## src/rtl/uart_pkg.sv

```systemverilog
// Shared UART definitions: receive FSM state encoding, line levels and
// default frame geometry. Optional parity support: UART_RX_PARITY_EN.
package uart_pkg;

  localparam int unsigned UART_DATA_BITS_DEF  = 8;
  localparam int unsigned UART_OVERSAMPLE_DEF = 16;

  localparam logic UART_IDLE_LVL  = 1'b1;
  localparam logic UART_START_LVL = 1'b0;
  localparam logic UART_STOP_LVL  = 1'b1;

  typedef enum logic [2:0] {
    ST_IDLE,
    ST_START,
    ST_DATA,
`ifdef UART_RX_PARITY_EN
    ST_PARITY,
`endif
    ST_STOP,
    ST_WAIT_IDLE
  } uart_rx_state_t;

endpackage

```

## src/rtl/uart_rx_sync.sv

```systemverilog
// Two-flop synchroniser for an asynchronous single-bit input.
// Both stages reset to RESET_VAL so an idle-high line reads idle out of reset.
module uart_rx_sync #(
  parameter logic RESET_VAL = 1'b1
) (
  input  logic clk,
  input  logic rst_n,
  input  logic d,
  output logic q
);

  logic meta;

  // Two back-to-back flops resolve metastability on the raw input.
  always_ff @(posedge clk or negedge rst_n) begin
    if (!rst_n) begin
      meta <= RESET_VAL;
      q    <= RESET_VAL;
    end else begin
      meta <= d;
      q    <= meta;
    end
  end

endmodule

```

## src/rtl/uart_rx_deframer.sv

```systemverilog
// UART receive deframer: synchronises rx_in, qualifies the start bit at
// half-bit, samples data/parity/stop at mid-bit and emits each byte with a
// one-cycle rx_valid pulse plus framing/parity flags.
// Optional parity bit between data and stop: define UART_RX_PARITY_EN.
module uart_rx_deframer
  import uart_pkg::*;
#(
  parameter int unsigned DATA_BITS  = UART_DATA_BITS_DEF,
  parameter int unsigned OVERSAMPLE = UART_OVERSAMPLE_DEF
) (
  input  logic                 clk,
  input  logic                 rst_n,
  input  logic                 baud_tick,
  input  logic                 rx_in,
  input  logic                 parity_odd,
  output logic [DATA_BITS-1:0] rx_data,
  output logic                 rx_valid,
  output logic                 rx_framing_err,
  output logic                 rx_parity_err,
  output logic                 rx_busy
);

  localparam int unsigned TW = $clog2(OVERSAMPLE);
  localparam int unsigned BW = $clog2(DATA_BITS + 1);

  localparam logic [TW-1:0] HALF_LAST = TW'(OVERSAMPLE / 2 - 1);
  localparam logic [TW-1:0] FULL_LAST = TW'(OVERSAMPLE - 1);
  localparam logic [BW-1:0] BIT_LAST  = BW'(DATA_BITS - 1);

  uart_rx_state_t       state;
  logic                 rx_s;
  logic [TW-1:0]        tick_cnt;
  logic [BW-1:0]        bit_cnt;
  logic [DATA_BITS-1:0] shreg;

`ifdef UART_RX_PARITY_EN
  logic par_bit;
  logic perr_q;
  assign rx_parity_err = perr_q;
`else
  logic unused_parity_odd;
  assign unused_parity_odd = parity_odd;
  assign rx_parity_err     = 1'b0;
`endif

  uart_rx_sync #(
    .RESET_VAL(UART_IDLE_LVL)
  ) u_sync (
    .clk  (clk),
    .rst_n(rst_n),
    .d    (rx_in),
    .q    (rx_s)
  );

  // Frame FSM with tick/bit counters, shifter and registered outputs.
  always_ff @(posedge clk or negedge rst_n) begin
    if (!rst_n) begin
      state          <= ST_IDLE;
      tick_cnt       <= '0;
      bit_cnt        <= '0;
      shreg          <= '0;
      rx_data        <= '0;
      rx_valid       <= 1'b0;
      rx_framing_err <= 1'b0;
      rx_busy        <= 1'b0;
`ifdef UART_RX_PARITY_EN
      par_bit        <= 1'b0;
      perr_q         <= 1'b0;
`endif
    end else begin
      rx_valid <= 1'b0;
      case (state)
        ST_IDLE: begin
          if (rx_s == UART_START_LVL) begin
            state    <= ST_START;
            tick_cnt <= '0;
          end
        end

        ST_START: begin
          if (baud_tick) begin
            if (tick_cnt == HALF_LAST) begin
              tick_cnt <= '0;
              if (rx_s == UART_START_LVL) begin
                rx_busy <= 1'b1;
                bit_cnt <= '0;
                state   <= ST_DATA;
              end else begin
                state <= ST_IDLE;
              end
            end else begin
              tick_cnt <= tick_cnt + 1'b1;
            end
          end
        end

        ST_DATA: begin
          if (baud_tick) begin
            if (tick_cnt == FULL_LAST) begin
              tick_cnt <= '0;
              shreg    <= {rx_s, shreg[DATA_BITS-1:1]};
              if (bit_cnt == BIT_LAST) begin
                bit_cnt <= '0;
`ifdef UART_RX_PARITY_EN
                state   <= ST_PARITY;
`else
                state   <= ST_STOP;
`endif
              end else begin
                bit_cnt <= bit_cnt + 1'b1;
              end
            end else begin
              tick_cnt <= tick_cnt + 1'b1;
            end
          end
        end

`ifdef UART_RX_PARITY_EN
        ST_PARITY: begin
          if (baud_tick) begin
            if (tick_cnt == FULL_LAST) begin
              tick_cnt <= '0;
              par_bit  <= rx_s;
              state    <= ST_STOP;
            end else begin
              tick_cnt <= tick_cnt + 1'b1;
            end
          end
        end
`endif

        ST_STOP: begin
          if (baud_tick) begin
            if (tick_cnt == FULL_LAST) begin
              tick_cnt       <= '0;
              rx_data        <= shreg;
              rx_valid       <= 1'b1;
              rx_framing_err <= (rx_s != UART_STOP_LVL);
              rx_busy        <= 1'b0;
`ifdef UART_RX_PARITY_EN
              perr_q         <= (par_bit != ((^shreg) ^ parity_odd));
`endif
              state          <= (rx_s == UART_STOP_LVL) ? ST_IDLE : ST_WAIT_IDLE;
            end else begin
              tick_cnt <= tick_cnt + 1'b1;
            end
          end
        end

        ST_WAIT_IDLE: begin
          if (rx_s == UART_IDLE_LVL) begin
            state <= ST_IDLE;
          end
        end

        default: state <= ST_IDLE;
      endcase
    end
  end

endmodule

```

## config.mk

```make
export PLATFORM = asap7
export DESIGN_NAME = uart_rx_deframer
export DESIGN_NICKNAME = d
export VERILOG_FILES = /design/src/rtl/uart_pkg.sv /design/src/rtl/uart_rx_sync.sv /design/src/rtl/uart_rx_deframer.sv
export SDC_FILE = /design/constraint.sdc
export NUM_CORES = 1
export LEC_CHECK = 0
export ABC_AREA = 1
export BUFFER_PORTS_ARGS = -buffer_cell BUFx4_ASAP7_75t_R
export CAP_MARGIN = 15
export CORE_AREA = 1 1 10.6 10.8
export CORNER = WC
export CTS_CLUSTER_SIZE = 28
export DETAILED_ROUTE_END_ITERATION = 8
export DIE_AREA = 0 0 11.6 11.8
export PLACE_DENSITY = 0.52
export REMOVE_ABC_BUFFERS = 1
export SETUP_SLACK_MARGIN = 5.0
export SLEW_MARGIN = 20
export SYNTH_ARGS = -nofsm -noshare
export SYNTH_HDL_FRONTEND = slang
export SYNTH_HIERARCHICAL = 1
export SYNTH_MINIMUM_KEEP_SIZE = 0
export SYNTH_SLANG_ARGS = --single-unit
```

## constraint.sdc

```tcl
# times in ps, capacitances in fF
create_clock -name clk -period 475 [get_ports clk]
set_clock_uncertainty 15 [all_clocks]
set_input_delay 71.25 -clock clk [delete_from_list [all_inputs] [get_ports clk]]
set_output_delay 71.25 -clock clk [all_outputs]
set_load 0.5 [all_outputs]
```

==> results.md, run 1 <==
- The switching part of the total is 0.453.
- The finished layout holds between 300 and 400 standard cells, fillers aside.
- The final cycle utilization of the critical path is 0.945.
- The total global-route track usage is 0.0378.
- The sink count of the clock tree is 32.
- The share of total power dissipated in the clock network is 0.188.
- Of the total synthesized cell area, the portion taken by XOR and XNOR cells is 0.00597.
- The clock passes through at most 2 buffers.
- The mean instance size in the synthesized netlist is around 0.15 um^2.
- In this run the worst path has a maximum fanout of 5.
- Setup repair after global routing left no endpoint under its margin.
- The total power after layout is 0.000209 W.
- In the detailed route, the total length drawn on M4 is 16 um.
- The worst stage delay on the critical path is 134 ps.
- Across all layers, the routed design uses 1608 vias.
- The detail route stage leaves a number of antenna-violating nets equal to 0.
- In this run the vertical extent of the chip is 11.8 um.
- In this run the critical register-to-register path is captured at bit_cnt[1].
- The post-synthesis compound-gate area fraction was 0.172.
- The upper clock frequency limit is between 2000 and 2500 MHz.
- The number of DRC markers in iteration 0 is 24.
- The detailed-placement wirelength estimate is 292 um.
- The tool flagged a number of max-cap violations equal to 0.
- Dividing the detail-routed wire length by the instance count gives 1.25 um.
- The required time of the worst setup path is 507 ps.
- The path with the worst hold slack has its endpoint at u_sync/meta.
- Traced cell by cell, the critical path runs through BUFx2, NAND3x2, AOI211x1, AND2x2, OAI21x1.
- In this run the most critical hold path is launched from rx_in.
- The synthesized flop and latch total is 32.
- The area occupied by multi-input gates is 12.1 um^2.
- The weighted congestion reported at the end of routability-driven placement is 0.512.
- TritonCTS built the clock tree.
- Routed signal wires occupy layers up through M5.
- The endpoint type of the worst setup path is a flop.
- The length of routed M3 wiring is 187 um.
- At the later pin of the worst-skew pair, clock insertion delay measures slightly below 80 ps.
- The final count of pins violating max slew is 0.
- The hold violation count in the final report is 0.
- Counting cells, the worst reg-to-reg path comes to 5.
- The internal portion of the total power is 0.000114 W.
- The initial cell density of the core is 0.289.
- Wires add up to around 390 um.
- The H-tree was split into 2 levels.
- The number of clock buffers added by TritonCTS is 5.
- Of the synthesized area, sequential elements account for 0.452.
- Of the total synthesized cell area, the portion taken by AND, OR, NAND and NOR gates is 0.274.
- The number of antenna diodes in the final layout is 0.
- The number of global-route vias before repair was 1487.
- The total congestion overflow after global routing is 0.
- The flow ran to the end, and the final reports show no timing, DRC or antenna violations.
- The unique cell type count in the Yosys netlist is 29.
- After detailed routing, the number of vias per cell comes to 5.20.
- Across the whole layout, storage elements account for between 10 and 15 um^2.
- The total die area is 137 um^2.
- The area growth from synthesis to layout is 19.4%.
- At the pin with the least slew margin, the transition time is 148 ps.
- Of the total power, registers draw 0.358.
- The count of buffers added on input and output ports is 14.
- The cell count after synthesis came out at 184.
- The proportion of layout cells with a drive suffix above 1 is 0.249.
- Hold timing on the final database bottoms out at a slack of 9.72 ps.
- The share of total power dissipated in combinational logic is 0.454.
- The critical path in this run is classified as flop to flop.
- The number of setup violations in the final report is 0.
- The tightest min-delay check is of the primary input to flop type.
- The total placed cells including tap cells is approximately 300.
- The Yosys step of the flow raised 33 warnings.
- After synthesis, the largest family of logic cells by area is simple AND/OR/NAND/NOR gates.
- The layout filler cell count is 476.
- The worst relative slew slack is 0.538.
- The length of routed wiring on M2 is about 170 um.
- For this run, design rule violations remaining after detail routing come to 0.
- The power density relative to cell area is 6530 mW/mm^2.
- For this design the top-level I/O count stands at 17.
- The cell at the root of the clock tree is BUFx2.
- The data arrival at the endpoint of the critical path is around 480 ps.
- The area of the mapped netlist is 26.9 um^2.
- The largest vdd supply drop is 1.83 mV.
- The cell with the largest stage delay on the worst path is DFFASRHQNx1.
- The arithmetic-cell share of the synthesized area counting full adders, half adders and majority gates is 0.
- In this run the power spent charging and discharging nets is 0.0000949 W.
- The final period demand of the worst path is about 450 ps.
- In this run the static leakage power is slightly above 300 nW.
- Clock-pin slew was measured on the worst setup and hold paths at 50 ps.
- The final layout contains 241 nets.
- The register-to-register setup slack is ~26 ps.
- The first TritonRoute pass finished after 2 iterations.
- The largest net degree at the start of global routing is 33.
- The sort of element at the start of the critical path is a flop.
- The number of core rows is 36.
- In this run the critical register-to-register path is launched from state[2].
- The global-route wire length before repair is 669 um.
- The die outline width is 11.6 um.
- The core area is roughly 93 um^2.
- The number of stages on the worst hold path is 2.
- The total negative slack is 0 ps.
## layout by cell type (no fill, tap or decap), types with 3 or more instances in the layout
cell,instances
DFFASRHQNx1,32
TIEHIx1,32
INVx1,28
NAND2x1,21
NOR2x1,18
OAI21x1,15
BUFx4,14
BUFx2,13
OA21x2,10
NAND3x1,7
AO21x1,7
AOI21x1,5
OR3x1,5
INVx3,4
AND2x2,4
AO21x2,3
AND3x1,3
## state kept, by name (all words and copies together), names as in the netlist
signal	cells
rx_valid	1
rx_framing_err	1
rx_busy	1
shreg	8
tick_cnt	4
u_sync/meta	1
rx_data	8
state	3
u_sync/q	1
bit_cnt	4
## area by class of cell
| class | count | share of cell area |
|---|---|---|
| clock inverters | 1 | 0.00227 |
| well taps | 72 | 0.0655 |
| flip-flops and latches | 32 | 0.378 |
| tie cells | 33 | 0.0450 |
| multi-input cells | 110 | 0.379 |
| clock buffers | 7 | 0.0200 |
| inverters | 33 | 0.0496 |
| repair buffers | 21 | 0.0605 |
## power by group through the flow
stage	combinational, W	clock [W]	sequential [W]
2_1_floorplan	0.0000822	0	0.0000763
3_3_place_gp	0.0000957	0	0.0000766
3_5_place_dp	0.0000959	0	0.0000767
4_1_cts	0.0000964	0.0000403	0.0000750
5_1_grt	0.000101	0.0000424	0.0000757
6_report	0.0000951	0.0000394	0.0000749
## worst max-delay path: cells and delay by family (launching register included)
kind	cells	cell delay (ps)
buf+inv	1	66
flops	1	134
simple gates	2	113
compound gates	2	88
## synth_stat cells
master	count	area share
DFFASRHQNx1	32	0.45
INVx1	28	0.046
NAND2x1	21	0.068
NOR2x1	18	0.059
OAI21x1	15	0.065
OA21x2	10	0.038
AO21x1	7	0.023
NAND3x1	7	0.042
AOI21x1	5	0.022
OR3x1	5	0.016
AND2x2	4	0.013
AND3x1	3	0.0098
AO21x2	3	0.011
INVx3	3	0.0081
AOI211x1	2	0.013
BUFx4f	2	0.0087
BUFx6f	2	0.011
NAND2x2	2	0.011
NAND3x2	2	0.022
NOR2x2	2	0.011
NOR3x1	2	0.012
TIEHIx1	2	0.0033
BUFx12f	1	0.0098
BUFx2	1	0.0027
INVx2	1	0.0022
INVx4	1	0.0033
NOR3x2	1	0.011
TIELOx1	1	0.0016
XNOR2x2	1	0.0060
## stage by stage
| stage | util | setup slack [ps] | cell area [um^2] |
|---|---|---|---|
| global placement | 0.336 | 32.7 | 31.2 |
| global route | 0.345 | 11.2 | 32.1 |
| CTS | 0.345 | 23.7 | 32.1 |
| finish | 0.345 | 26.1 | 32.1 |
| floorplan | - | 16.6 | 27.3 |
| detailed placement | 0.336 | 30.9 | 31.2 |
## what timing repair did
action | 4_1_cts | 5_1_grt
gates resized for setup | 0 | 0
endpoints found under the hold margin | 31 | 0
setup buffers | 0 | 0
hold buffers | 2 | 0
## worst max-delay path by stage
stage	to	cells after the start	startpoint	slack (ps)
final	bit_cnt[1]	5	state[2]	26
after global routing	bit_cnt[0]	5	state[2]	11
after detailed placement	bit_cnt[1]	4	state[0]	31
after floorplan	bit_cnt[0]	4	state[2]	17
after global placement	bit_cnt[1]	5	state[2]	33
after CTS	bit_cnt[1]	5	state[2]	24
## cells by family after synthesis
group | count (synthesis)
buffers and inverters | 39
other | 3
AOI/OAI and AO/OA | 42
xor gates and xnor gates | 1
and+or+nand+nor | 67
DFF | 32
## routing by layer
| metal | global-route usage | up-vias |
|---|---|---|
| M1 | - | 641 |
| M7 | 0 | - |
| M5 | 0.0141 | 0 |
| M3 | 0.0714 | 34 |
| M6 | 0 | 0 |
| M4 | 0.0131 | 16 |
| M2 | 0.0874 | 917 |
(Power assumes the default switching activity.)
==> inputs of run 2 (changes only) <==
--- a/config.mk
+++ b/config.mk
@@ -5,14 +5,13 @@
 export SDC_FILE = /design/constraint.sdc
 export NUM_CORES = 1
 export LEC_CHECK = 0
-export ABC_AREA = 1
 export BUFFER_PORTS_ARGS = -buffer_cell BUFx4_ASAP7_75t_R
 export CAP_MARGIN = 15
-export CORE_AREA = 1 1 10.6 10.8
+export CORE_AREA = 1 1 10.1 10.3
 export CORNER = WC
 export CTS_CLUSTER_SIZE = 28
 export DETAILED_ROUTE_END_ITERATION = 8
-export DIE_AREA = 0 0 11.6 11.8
+export DIE_AREA = 0 0 11.1 11.3
 export PLACE_DENSITY = 0.52
 export REMOVE_ABC_BUFFERS = 1
 export SETUP_SLACK_MARGIN = 5.0
==> results.md, run 2 <==
- The unique cell type count in the Yosys netlist is 31 (+6.9%).
- The detailed-router iteration count before antenna repair was 3 (+1).
- The initial cell density of the core came to 0.290 (+0.00120).
- The area of the mapped netlist is 24.2 um^2 (-10%).
- The ratio of routed vias to standard cells came to 5.56 (+6.8%).
- The clock-pin slew on the worst setup and hold paths is 46 ps (-5 ps).
- The mean instance size in the synthesized netlist is 0.146 um^2 (-0.23%).
- The total number of vias is 1584 (-1.5%).
- The number of cells upsized or downsized after cts is 0 (unchanged).
- The warning count from the yosys run is 33 (unchanged).
- After synthesis, the cell types taking the most area are DFFASRHQNx1 (50%), OA21x2 (6.8%), NAND2x1 (5.1%), AOI21x1 (4.3%), AO21x1 (4.0%).
- By count the netlist is led by DFFASRHQNx1 (32), INVx1 (22), OA21x2 (16).
- The worst relative slew slack is 0.592 (+0.0537).
- The upper clock frequency limit is 2270 MHz (+1.8%).
- In this run the critical register-to-register path is launched from state[1].
- The count of H-tree levels built during CTS is 2 (unchanged).
- Tracing the worst setup path back leads to its startpoint at state[1].
- The pre-CTS setup slack is 36.1 ps (+5.24 ps).
- In the layout the commonest cells are DFFASRHQNx1 (32), TIEHIx1 (32), INVx1 (22).
- The total power after layout is 0.000205 W (-2.1%).
- The detailed-placement wirelength estimate is 290 um (-0.62%).
- The number of global-route vias before repair is 1551 (+4.3%).
- The data arrival at the endpoint of the critical path was 471 ps (-10 ps).
- The vertical die dimension is 11.3 um (-4.2%).
- The family with the most delay on the worst path is simple AND/OR/NAND/NOR gates.
- The number of DRC markers in iteration 0 came to 37 (+54%).
- The flow ran to the end, and the final reports show no timing, DRC or antenna violations.
- The global-route wire length before repair is 676 um (+1.0%).
- The endpoint of the worst register-to-register path is shreg[1].
- The worst path buffer plus inverter count is 2 (+1).
- The layout-stage area growth over the synthesis result is 21.6%.
- The length of routed wiring on M2 came to 171 um (+2.4%).
- The register-to-register setup slack is 34 ps (+8 ps).
- The per-cell routed wire length came to 1.38 um (+10%).
- The number of setup violations in the final report was 0 (unchanged).
- The largest vdd supply drop is 1.63 mV (-11%).
- The maximum buffer depth of the clock tree is 2 (unchanged).
- The final antenna diode count is 0 (unchanged).
- The sort of element at the start of the critical path is a flop.
- The count of unresolved DRC violations after routing is 0 (unchanged).
- The total die area is 125 um^2 (-8.4%).
- The sequential share of the synthesized area is 0.502 (+0.0501).
- The required time of the worst setup path is 504 ps (-2 ps).
- The cell count of the worst reg-to-reg path is 5 (unchanged).
- The worst stage delay on the critical path is 141 ps (+7 ps).
- Walking the worst path, the cells encountered are INVx4, AND3x1, INVx1, OR3x1, AOI21x1.
- The cell with the most instances after synthesis is DFFASRHQNx1.
- The total wirelength of the detailed-routed design was 392 um (+1.6%).
- The reported leakage power is 264 nW (-15%).
- The number of core rows is 34 (-5.6%).
- The critical path is of the flop to flop type.
- The fraction of synthesized cell area taken by the top area cell type is 0.502 (+0.0501).
- The final count of pins violating max slew was 0 (unchanged).
- The final cycle utilization of the critical path is 0.929 (-0.0163).
- The proportion of layout cells with a drive suffix above 1 was 0.281 (+0.0322).
- The final layout net count is 222 (-7.9%).
- The path class of the tightest hold or removal check is primary input to asynchronous set/reset pin.
- The largest fanout on the critical path came to 7 (+2).
- The die outline width is 11.1 um (-4.3%).
- The slowest stage of the critical path is the DFFASRHQNx1 cell.
- The worst-margin pin slew is 131 ps (-17.2 ps).
- The final antenna-violating net count is 0 (unchanged).
- The final worst slack is 33.8 ps (+7.73 ps).
- The most used flip-flop cell after synthesis is DFFASRHQNx1.
- The number of buffers created by CTS was 5 (unchanged).
- The weighted congestion reported at the end of routability-driven placement is 0.497 (-2.9%).
- The synthesized flop and latch total is 32 (unchanged).
- The largest net degree at the start of global routing is 33 (unchanged).
- The hold violation count in the final report is 0 (unchanged).
- The number of I/O pins is 17 (unchanged).
- The power density relative to cell area was 6970 mW/mm^2 (+6.8%).
- The number of port buffers is 14 (unchanged).
- The CTS tree is built.
- The total negative slack is 0 ps (unchanged).
- STA classifies the critical path endpoint as a flop.
- The total congestion overflow after global routing came to 0 (unchanged).
- The final non-filler cell total is 285 (-7.8%).
- The clock latency on the worst-skew pair is 75 ps (-3 ps).
- The sink count of the clock tree is 32 (unchanged).
- The M4 layer wire length in the routed design is 23 um (+44%).
- The largest registers in the layout are rx_data: 8 flops, shreg: 8 flops.
- The length of routed M3 wiring was 188 um (+0.53%).
- The final period demand of the worst path is 441 ps (-7.73 ps).
- The count of mapped cells out of synthesis is 166 (-9.8%).
- The root buffer cell chosen for the clock tree is BUFx2.
- The total placed cells including tap cells came to 276 (-7.7%).
- Setup repair after global routing left no endpoint under its margin.
- The core area is 83.3 um^2 (-10%).
- The fraction of synthesis flops using an asynchronous set or reset pin is 1.00 (unchanged).
- The max-cap violation count was 0 (unchanged).
- The library cell with the largest summed area after synthesis is DFFASRHQNx1.
- The total global-route track usage is 0.0420 (+0.00427).
==> run 2: cell types whose count changed after synthesis, moves of 5 or more <==
cell,previous run,this run
NAND3x1,7,0
OR4x1,0,5
OAI21x1,15,4
NAND2x1,21,14
OA21x2,10,16
NOR2x1,18,4
INVx1,28,22
AND2x2,4,9
==> run 2: per-stage QoR <==
stage / instance area [um^2] / hold slack (ps) / utilization
after global routing: 29.4 / 5.17 / 0.353
after CTS: 29.4 / 11.3 / 0.353
after global placement: 28.5 / 61.5 / 0.343
after detailed placement: 28.5 / 61.2 / 0.343
after floorplan: 24.7 / 13.4 / -
final: 29.4 / 12.2 / 0.353
==> run 2: power breakdown <==
group	internal, W	switching (W)	total [W]
sequential	0.0000674	0.0000123	0.0000798
combinational	0.0000408	0.0000447	0.0000856
clock	0.0000194	0.0000201	0.0000395
total	0.000128	0.0000771	0.000205
==> run 2: metal layers <==
metal	global-route usage	vias up	part of all wire
M7	0	-	0
M6	0	0	0
M5	0.0123	0	0.023
M4	0.0155	13	0.059
M3	0.0810	44	0.48
M2	0.0970	904	0.44
M1	-	623	-
==> run 2: cell families after synthesis <==
kind of cell	synth area share
buf+inv	0.0875
compound gates	0.213
flops	0.502
other cells	0.00543
simple gates	0.192
==> run 2: timing repair <==
item	4_1_cts	5_1_grt
hold endpoints to repair	31	0
setup buffers	0	0
hold buffers	2	0
==> run 2: how the worst max path moves through the flow <==
stage                     to  slack (ps)  depth (start not counted)
CTS                 shreg[1]          33                          5
floorplan           state[0]          43                          5
global route        shreg[1]          18                          5
finish              shreg[1]          34                          5
detailed placement  state[0]          36                          5
global placement    state[0]          33                          5
==> run 2: final cells by class <==
cell class                      instances  area [um^2]
Clock buffer                            7        0.714
Fill cell                             417         53.9
Inverter                               26         1.31
Multi-Input combinational cell         97         9.80
Sequential cell                        32         12.1
Tap cell                               68         1.98
Tie cell                               33         1.44
Timing Repair Buffer                   22         2.01
